**src/rtl/la_pkg.sv**
```systemverilog
// Shared analyzer definitions: buffer geometry and the readout FSM state encoding.
// CKSUM exists only when LA_READOUT_CHECKSUM_EN is defined.
package la_pkg;

  localparam int LA_DEPTH_LOG2 = 9;
  localparam int LA_DATA_WIDTH = 128;

  typedef enum logic [2:0] {
    IDLE   = 3'd0,
    ADDR   = 3'd1,
    LOAD   = 3'd2,
    SEND   = 3'd3,
`ifdef LA_READOUT_CHECKSUM_EN
    CKSUM  = 3'd4,
`endif
    FINISH = 3'd5
  } la_state_t;

endpackage

```
**src/rtl/la_byte_serializer.sv**
```systemverilog
// Turns one loaded word into a valid/ready byte stream, LSB first.
// load_byte sends only the low byte (used for the trailing checksum when LA_READOUT_CHECKSUM_EN is defined).
module la_byte_serializer #(
  parameter int DATA_WIDTH = 128
) (
  input  logic                  clk,
  input  logic                  reset,
  input  logic                  load,
  input  logic                  load_byte,
  input  logic [DATA_WIDTH-1:0] load_data,
  input  logic                  tx_ready,
  output logic [7:0]            tx_data,
  output logic                  tx_valid,
  output logic                  last_xfer
);

  localparam int NBYTES = DATA_WIDTH / 8;
  localparam int BCW    = $clog2(NBYTES + 1);

  logic [DATA_WIDTH-1:0] shift_reg;
  logic [BCW-1:0]        byte_cnt;
  logic [BCW-1:0]        byte_last;
  logic                  xfer;

  assign xfer      = tx_valid & tx_ready;
  assign last_xfer = xfer && (byte_cnt == byte_last);
  assign tx_data   = shift_reg[7:0];

  // A load on the same edge as the final transfer wins, keeping tx_valid high back-to-back.
  always_ff @(posedge clk) begin
    if (reset) begin
      shift_reg <= '0;
      byte_cnt  <= '0;
      byte_last <= '0;
      tx_valid  <= 1'b0;
    end else if (load) begin
      shift_reg <= load_data;
      byte_cnt  <= '0;
      byte_last <= load_byte ? '0 : BCW'(NBYTES - 1);
      tx_valid  <= 1'b1;
    end else if (xfer) begin
      shift_reg <= shift_reg >> 8;
      byte_cnt  <= byte_cnt + BCW'(1);
      if (last_xfer) tx_valid <= 1'b0;
    end
  end

endmodule

```
**src/rtl/la_readout_streamer.sv**
```systemverilog
// Dumps the halted logic-analyzer buffer, oldest sample first, as a byte stream.
// Define LA_READOUT_CHECKSUM_EN to append an XOR checksum byte.
module la_readout_streamer
  import la_pkg::*;
#(
  parameter int DATA_WIDTH = LA_DATA_WIDTH,
  parameter int DEPTH_LOG2 = LA_DEPTH_LOG2
) (
  input  logic                  clk,
  input  logic                  reset,
  input  logic                  capture_done,
  input  logic [DEPTH_LOG2-1:0] capture_start,
  input  logic                  start,
  output logic                  busy,
  output logic [DEPTH_LOG2-1:0] read_addr,
  input  logic [DATA_WIDTH-1:0] read_data,
  output logic [7:0]            tx_data,
  output logic                  tx_valid,
  input  logic                  tx_ready
);

  la_state_t             state, state_next;
  logic [DEPTH_LOG2-1:0] base;
  logic [DEPTH_LOG2:0]   count, count_inc;
  logic                  accept, terminal, last_xfer;
  logic                  ser_load, ser_load_byte;
  logic [DATA_WIDTH-1:0] ser_data;

  assign accept    = (state == IDLE) && start && capture_done;
  assign count_inc = count + (DEPTH_LOG2 + 1)'(1);
  assign terminal  = count_inc[DEPTH_LOG2];
  assign busy      = (state != IDLE);

`ifdef LA_READOUT_CHECKSUM_EN
  logic [7:0] checksum;

  always_ff @(posedge clk) begin
    if (reset) begin
      checksum <= '0;
    end else if (accept) begin
      checksum <= '0;
    end else if (state == SEND && tx_valid && tx_ready) begin
      checksum <= checksum ^ tx_data;
    end
  end
`endif

  always_ff @(posedge clk) begin
    if (reset) state <= IDLE;
    else       state <= state_next;
  end

  always_comb begin
    state_next    = state;
    ser_load      = 1'b0;
    ser_load_byte = 1'b0;
    ser_data      = read_data;
    case (state)
      IDLE:   if (accept) state_next = ADDR;
      ADDR:   state_next = LOAD;
      LOAD: begin
        ser_load   = 1'b1;
        state_next = SEND;
      end
      SEND: begin
        if (last_xfer) begin
          if (terminal) begin
`ifdef LA_READOUT_CHECKSUM_EN
            // The final data byte is leaving this cycle, so fold it in before loading.
            ser_load      = 1'b1;
            ser_load_byte = 1'b1;
            ser_data      = {{(DATA_WIDTH - 8){1'b0}}, checksum ^ tx_data};
            state_next    = CKSUM;
`else
            state_next    = FINISH;
`endif
          end else begin
            state_next = ADDR;
          end
        end
      end
`ifdef LA_READOUT_CHECKSUM_EN
      CKSUM:  if (last_xfer) state_next = FINISH;
`endif
      FINISH: state_next = IDLE;
      default: state_next = IDLE;
    endcase
  end

  always_ff @(posedge clk) begin
    if (reset) begin
      base      <= '0;
      count     <= '0;
      read_addr <= '0;
    end else if (accept) begin
      base      <= capture_start;
      count     <= '0;
      read_addr <= capture_start;
    end else if (state == SEND && last_xfer) begin
      count <= count_inc;
      if (!terminal) read_addr <= base + count_inc[DEPTH_LOG2-1:0];
    end
  end

  la_byte_serializer #(
    .DATA_WIDTH (DATA_WIDTH)
  ) u_serializer (
    .clk       (clk),
    .reset     (reset),
    .load      (ser_load),
    .load_byte (ser_load_byte),
    .load_data (ser_data),
    .tx_ready  (tx_ready),
    .tx_data   (tx_data),
    .tx_valid  (tx_valid),
    .last_xfer (last_xfer)
  );

endmodule

```
**config.mk**
```make
export PLATFORM = asap7
export DESIGN_NAME = la_readout_streamer
export DESIGN_NICKNAME = d
export VERILOG_FILES = /design/src/rtl/la_pkg.sv /design/src/rtl/la_byte_serializer.sv /design/src/rtl/la_readout_streamer.sv
export SDC_FILE = /design/constraint.sdc
export NUM_CORES = 1
export LEC_CHECK = 0
export BUFFER_PORTS_ARGS = -buffer_cell BUFx3_ASAP7_75t_R
export CAP_MARGIN = 20
export CORE_UTILIZATION = 45
export CORNER = BC
export DETAILED_ROUTE_END_ITERATION = 6
export PLACE_DENSITY = 0.68
export SYNTH_ARGS = -nofsm -noshare
export SYNTH_HDL_FRONTEND = slang
export SYNTH_SLANG_ARGS = --single-unit
```
**constraint.sdc**
```tcl
# times in ps, capacitances in fF
create_clock -name clk -period 345 [get_ports clk]
set_clock_uncertainty 15 [all_clocks]
set_input_delay 0 -clock clk [delete_from_list [all_inputs] [get_ports clk]]
set_output_delay 0 -clock clk [all_outputs]
set_load 1 [all_outputs]
```
Yosys cells after proc, flatten, opt, wreduce, memory -nomap -nowiden:

Index checks and enable logic that the tools add are counted.

* register bits after elaboration: 166
* word-level logic and storage cells: 46
* bits of input ports: 142

* reduce and logical (&&, ||, !) cells: 14
* bitwise operators: 1
* add/sub/neg operators: 3
* equal/unequal tests: 7
* muxes and demuxes: 13

Operator list (count)
* 128-bit 2-to-1 mux: 2
* 9-bit 2-to-1 mux: 3
* 3-bit case mux with 4 select lines: 1
* 10-bit by 1-bit adder with 10-bit output (second input constant): 1
* 9-bit adder: 1
* 3-bit 2-to-1 mux: 3
* 3-bit by 2-bit equality test with 1-bit output (second input constant): 2
* 2-bit AND reduction: 3
* 2-bit nonzero test: 3
* 5-bit by 1-bit adder with 5-bit output (second input constant): 1
* 5-bit by 4-bit equality test with 1-bit output: 1
* 1-bit logical AND: 4
* 1-bit 2-to-1 mux: 4
* 2-bit != test (second input constant): 2
* 2-bit OR reduction: 2
* 3-bit by 1-bit equality test with 1-bit output (second input constant): 1
* 3-bit logical NOT: 1
* 3-bit nonzero test: 1
* 2-bit by 1-bit != test with 1-bit output (second input constant): 1
* 1-bit AND: 1

Longest topological paths before layout:

Gate-level depths: netlist (run 1).

* depth in word-level cells: 5
* depth in mapped cells: 11
* gate-level depth less buffers: 11

Hierarchy:

A second synthesis (run 1) with hierarchy kept.

* cells, all modules: 1114
* area total of the unflattened synthesis: 135.944 µm²

By module, submodules not included
* la_byte_serializer: sequential area each 39.366 µm², area each 105.880 µm², cells an instance 876, instances 1
* la_readout_streamer: sequential area each 9.040 µm², area each 30.064 µm², cells an instance 238, instances 1

Worst setup path after synthesis (run 1):

OpenSTA, ideal clock, no wires.

* kind: register -> register
* start point: register count[0]
* end point: register read_addr[7]
* library setup time: 12.6 ps
* slack: 44.0 ps
* cell stages (with the launch flop): 12
* data arrival time: 273.3 ps
* data required time: 317.4 ps
* path through: DFFHQNx1 > BUFx6f > XOR2x2 > FAx1 > FAx1 > INVx1 > MAJx2 > MAJx2 > MAJx2 > MAJx2 > XNOR2x2 > AOI221x1

* word-level cells in the longest chain between the ends: 5

RTL lines
* from (decl): RTL line la_readout_streamer.sv:24 `logic [DEPTH_LOG2:0] count, count_inc;`
* from (signal assigned): RTL line la_readout_streamer.sv:100 `count <= count_inc;`
* 10-bit by 1-bit adder with 10-bit output: RTL line la_readout_streamer.sv:30 `assign count_inc = count + (DEPTH_LOG2 + 1)'(1);`
* via count_inc[1]: RTL line la_readout_streamer.sv:24
* 9-bit adder: RTL line la_readout_streamer.sv:101 `if (!terminal) read_addr <= base + count_inc[DEPTH_LOG2-1:0];`
* 9-bit 2-to-1 mux: RTL line la_readout_streamer.sv:101
* 9-bit 2-to-1 mux: RTL line la_readout_streamer.sv:99 `end else if (state == SEND && last_xfer) begin`
* 9-bit 2-to-1 mux: RTL line la_readout_streamer.sv:95 `end else if (accept) begin`
* to (signal assigned): RTL line la_readout_streamer.sv:98 `read_addr <= capture_start;`
* to (signal assigned): RTL line la_readout_streamer.sv:101
* to (decl): RTL line la_readout_streamer.sv:15 `output logic [DEPTH_LOG2-1:0] read_addr,`

The timed path passes the listed nets, and every way through them passes these cells. The select of a mux whose other input is x is not followed.
A chain may end at the register's enable or synchronous reset.

Worst setup path in the final report (run 1):

* start point: register state[1]
* end point: register u_serializer.shift_reg[5]

* word-level cells in the longest chain between the ends: 3

RTL lines
* from (decl): RTL line la_readout_streamer.sv:22 `la_state_t state, state_next;`
* from (signal assigned): RTL line la_readout_streamer.sv:50 `else state <= state_next;`
* 3-bit by 2-bit equality test with 1-bit output *: RTL line la_readout_streamer.sv:58 `case (state)`
* 1-bit 2-to-1 mux *: RTL line la_readout_streamer.sv:58
* 128-bit 2-to-1 mux / 2-bit nonzero test (equally long branches)
* to (signal assigned): RTL line la_byte_serializer.sv:37 `shift_reg <= load_data;`
* to (signal assigned): RTL line la_byte_serializer.sv:42 `shift_reg <= shift_reg >> 8;`
* to (decl): RTL line la_byte_serializer.sv:20 `logic [DATA_WIDTH-1:0] shift_reg;`

Every way passes the cells marked *; elsewhere a longest branch is shown, timed or not.

==> impl_metrics.tcl, run 1 <==
set metrics [dict create \
    cp_common_cell "BUFx2" \
    hold_slack_ps -40.8 \
    via_per_inst 6.29 \
    diodes 0 \
    postSynthAreaPerCell_um2 0.123 \
    dieWidth_um 18.8 \
    cts_resized 0 \
    crit_path_max_fanout 117 \
    fin_ws_ps 21.1 \
    wl_m3_mm 1.61 \
    r2r-end "u_serializer.shift_reg[5]" \
    peakVddDrop_uv 4480 \
    crit_chain "INVx1 > AND3x4 > BUFx6f > AO21x1 > BUFx2 > AND2x2 > BUFx2" \
    cp_data_arrival_time_ps 366 \
    final_cell_mix "BUFx2, BUFx3, DFFHQNx1" \
    clock-sinks 166 \
    ys_async_sr_fraction_pct 0 \
    ios 161 \
    drv_slew 0 \
    place_area_um2 140 \
    synthFlopType "DFFHQNx1" \
    sequentialPowerShare_pct 39.6 \
    whs_endpoint "base[4]" \
    grt_max_degree 118 \
    fillers 1321 \
    cts_tree "built" \
    area_growth_pct 47.5 \
    drv_cap 0 \
    insertion_delay_ps 64 \
    drt-total-wl_mm 3.17 \
    crit_slowest_cell "DFFHQNx1" \
    dr.first_iter.drc_count 260 \
    die_h_um 18.8 \
    wl_m4_um 235 \
    cts_setup_buffers 0 \
    power_leakage_uw 0.133 \
    nets 1851 \
    drive_gt1_share_pct 63.8 \
    end_kind "flip-flop" \
    finalSetupViolCount 0 \
    grt_overflow_total 0 \
    stdcell_area_um2 187 \
    tns_ps 0 \
    initial_core_util_pct 46.1 \
    synth_area_um2 127 \
    dp.cells 1246 \
    internal-power_uw 1560 \
    pwr-share-clk_pct 31.3 \
    reg2reg_from "state[1]" \
    criticalPathCategory "reg -> reg" \
    final_common_cell "BUFx2" \
    cts-buffers-inserted 17 \
    drc 0 \
    place_worst_setup_slack_ps 41.1 \
    ff2ff_path_depth 7 \
    path_clk_slew_ps 15 \
    max_freq_ghz 3.09 \
    floorplan.rows 61 \
    cp-start-kind "flip-flop" \
    clockBufferDepth 2 \
    core-area_um2 276 \
    violations "negative hold slack" \
    synth_cells 1036 \
    yosysSeqAreaShare_pct 38.1 \
    max_stage_delay_ps 50 \
    finalNonFillerCells 1842 \
    grt_util_all_layers_pct 9.90 \
    hold_violations 145 \
    die-area_um2 354 \
    ctsHoldBuffers 256 \
    grt_pass1_wl_mm 4.54 \
    path_buf_inv 4 \
    yosys_warnings 1 \
    gp_congestion 0.527 \
    pwr-share-comb_pct 29.1 \
    status "finished, violations left" \
    yosysUniqueCellTypes 33 \
    fin_crit_ps 324 \
    port_buffers 160 \
    m2_length_mm 1.20 \
    wire_per_inst_um 1.72 \
    cts_root_buf "BUFx4" \
    worst_ep_required_time_ps 387 \
    dr.pass1.iters 6 \
    ant_nets 0 \
    num_vias 11587 \
    largest_reg_flops 128 \
    switchingPower_uw 580 \
    hold_path_class "in -> reg" \
    path_delay_family "buffers and inverters" \
    grt_setup_unrepaired "false" \
    dp_hpwl_mm 1.78 \
    switching_share_pct 27.1 \
    grt_pass1_vias 9703 \
    synth-seq-cells 166 \
    hp-start "capture_start[4]" \
    tightestPinTransition_ps 277 \
    timing.slew.headroom_pct 13.4 \
    r2r_slack_ps 21 \
    syn_nets 1180 \
    holdPathStages 3 \
    h-tree-depth 4 \
    post-route-period-util_pct 93.9 \
    p_per_area_nw_per_um2 11400 \
]
cell usage after synthesis (2+ instances only):
cell type	n	area share [%]
OR4x1	5	0.40
OR3x2	2	0.16
NOR2x1	9	0.62
AND2x2	133	9.2
DFFHQNx1	166	38
XNOR2x1	2	0.28
OR2x2	11	0.76
NAND2x1	144	9.9
BUFx2	84	4.8
OA21x2	9	0.72
OAI21x1	8	0.73
INVx1	103	3.5
AOI211x1	5	0.69
AO21x1	129	8.9
AND4x1	2	0.16
AND3x1	15	1.0
AO221x1	2	0.23
BUFx4f	2	0.18
OR5x1	2	0.18
MAJx2	4	0.41
XNOR2x2	13	1.6
OA211x2	140	13
XOR2x2	8	1.0
OR3x1	14	0.96
BUFx6f	2	0.23
FAx1	2	0.32
NAND3x1	2	0.25
AOI21x1	13	1.2
power groups by stage:
stage	sequential [uW]	combinational, uW	clock, uW
6_report	847	623	670
5_1_grt	849	649	698
4_1_cts	847	496	676
3_5_place_dp	870	404	0
3_3_place_gp	870	403	0
2_1_floorplan	866	329	0
metal layers:
layer,vias to the layer above,track usage [%],share of wire [%]
M1,4788,-,-
M2,6078,22.9,38
M3,604,20.1,51
M4,117,2.02,7.4
M5,0,3.36,4.2
M6,0,0,0
M7,-,0,0
tightest hold or removal path, cell delays in order:
cell and delay [ps]:
BUFx3 10, OR2x2 16, OA211x2 24
how the worst max path moves through the flow:
stage             start                         to  slack [ps]  depth (start not counted)
5_1_grt        state[1]  u_serializer.shift_reg[5]           3                          7
4_1_cts        count[0]               read_addr[7]          26                         11
3_5_place_dp   count[0]               read_addr[7]          41                         10
3_3_place_gp   count[0]               read_addr[7]          45                         10
6_report       state[1]  u_serializer.shift_reg[5]          21                          7
2_1_floorplan  count[0]               read_addr[7]          44                         11
layout make-up:
class                   count  area (um2)  share of cell area [%]
inverters                 103        4.53                    2.42
well taps                 122        3.56                    1.90
flip-flops and latches    166        48.4                    25.8
clock buffers              19        3.88                    2.07
multi-input cells         679        67.7                    36.1
clock inverters            13        2.32                    1.24
repair buffers            740        57.0                    30.4
cells by family after synthesis:
logic type,after synthesis,share of synthesized area (%)
adder cells (fa/ha/maj),6,0.734
buffers and inverters,191,8.78
AND/OR/NAND/NOR,340,23.7
flip-flops,166,38.1
AO/OA/AOI/OAI,310,25.8
XOR/XNOR,23,2.93
per-stage QoR:
step | util (%) | total power (uW)
6_report | 68.0 | 2140
5_1_grt | 68.0 | 2200
4_1_cts | 59.8 | 2020
3_5_place_dp | 50.8 | 1270
3_3_place_gp | 50.8 | 1270
2_1_floorplan | - | 1190
(Power assumes the default switching activity.)
==> run 2: changes to the inputs <==
- HOLD_SLACK_MARGIN: not set -> 2.0
==> run 2 against run 1 <==
Against the previous run:
- the run still ends with negative hold slack unresolved
- die area unchanged
- count of clock-buffer cells in the layout unchanged
- combinational power about the same
- cell count about the same
- final area about the same
==> impl_metrics.tcl, run 2 (synthesized netlist as in run 1, its figures left out) <==
set metrics [dict create \
    multi_input_area_um2 67.7 \
    drive_gt1_share_pct 63.9 \
    cp-start-kind "flip-flop" \
    cp_data_arrival_time_ps 363 \
    final_cell_mix "BUFx2, BUFx3, DFFHQNx1" \
    switching_share_pct 27.2 \
    port_buffers 160 \
    h-tree-depth 4 \
    hold_path_class "in -> reg" \
    switchingPower_uw 581 \
    final_util_pct 68.0 \
    sequentialPowerShare_pct 39.6 \
    wl_m3_mm 1.62 \
    cts_setup_buffers 0 \
    dieWidth_um 18.8 \
    final_common_cell "BUFx2" \
    fin_crit_ps 321 \
    hold_slack_ps -30.1 \
    die-area_um2 354 \
    finalSetupViolCount 0 \
    largest_reg_flops 128 \
    cts-buffers-inserted 17 \
    tns_ps 0 \
    hold_violations 141 \
    die_h_um 18.8 \
    ios 161 \
    grt_overflow_total 0 \
    m2_length_mm 1.18 \
    drc 0 \
    clock-sinks 166 \
    via_per_inst 6.32 \
    nets 1852 \
    violations "negative hold slack" \
    dr.first_iter.drc_count 282 \
    grt_max_degree 118 \
    cts_resized 0 \
    path_clk_slew_ps 14 \
    finalPower_uw 2140 \
    drv_slew 0 \
    cts_tree "built" \
    end_kind "flip-flop" \
    drv_cap 0 \
    crit_path_max_fanout 117 \
    gp_congestion 0.527 \
    regArea_um2 48.4 \
    peakVddDrop_uv 4490 \
    fillers 1303 \
    fin_ws_ps 24.1 \
    dr.pass1.iters 6 \
    pwr-share-clk_pct 31.4 \
    timing.slew.headroom_pct 16.0 \
    cts_root_buf "BUFx4" \
    initial_core_util_pct 46.1 \
    wire_per_inst_um 1.72 \
    ant_nets 0 \
    pwr-share-comb_pct 29.1 \
    diodes 0 \
    insertion_delay_ps 63 \
    grt_setup_unrepaired "false" \
    max_freq_ghz 3.12 \
    tightestPinTransition_ps 269 \
    num_vias 11649 \
    status "finished, violations left" \
    criticalPathCategory "reg -> reg" \
    wl_m4_um 242 \
    grt_pass1_wl_mm 4.54 \
    ctsHoldBuffers 256 \
    internal-power_uw 1560 \
    post-route-period-util_pct 93.0 \
    drt-total-wl_mm 3.17 \
    power_leakage_uw 0.133 \
    area_growth_pct 47.6 \
    grt_pass1_vias 9703 \
    dp_hpwl_mm 1.78 \
    worst_ep_required_time_ps 387 \
    clockBufferDepth 2 \
    place_worst_setup_slack_ps 41.1 \
    floorplan.rows 61 \
    grt_util_all_layers_pct 9.90 \
    core-area_um2 276 \
    p_per_area_nw_per_um2 11400 \
]
run 2: stage by stage:
stage / area [um2] / instances
after floorplan: 127 / 1036
after global placement: 140 / 1246
after detailed placement: 140 / 1246
after CTS: 165 / 1534
after global routing: 188 / 1843
final: 188 / 1843
run 2: power by group through the flow:
stage / clock network, uW / registers [uW] / logic [uW]
final: 672 / 847 / 622
after global routing: 698 / 849 / 647
after floorplan: 0 / 866 / 329
after global placement: 0 / 870 / 403
after CTS: 676 / 847 / 496
after detailed placement: 0 / 870 / 404
run 2: layout make-up:
cell class	count	area share [%]
Multi-Input combinational cell	679	36.1
Timing Repair Buffer	741	30.5
Tap cell	122	1.90
Sequential cell	166	25.8
Clock buffer	19	2.07
Clock inverter	13	1.24
Inverter	103	2.42
run 2: path summary, 6_finish.rpt:
| kind | depth (start not counted) | start | end | slack (ps) |
|---|---|---|---|---|
| min reg2reg | 1 | u_serializer.byte_last[0] | u_serializer.byte_last[0] | 25 |
| max reg2reg | 7 | state[1] | u_serializer.shift_reg[19] | 24 |
| min | 5 | read_data[20] | u_serializer.shift_reg[20] | -30 |
| max | 7 | state[1] | u_serializer.shift_reg[19] | 24 |
run 2: critical path, stage by stage (launching register included):
cell and delay, ps:
DFFHQNx1 50, INVx1 14, AND3x4 34, BUFx6f 30, AO21x1 43, BUFx2 15
AND2x2 13, BUFx2 13
run 2: per-layer routing:
metal	vias up	GRT usage [%]	share of wire, %
M3	624	20.1	51
M1	4790	-	-
M6	0	0	0
M7	-	0	0
M2	6110	22.9	37
M4	125	2.02	7.6
M5	0	3.36	3.9
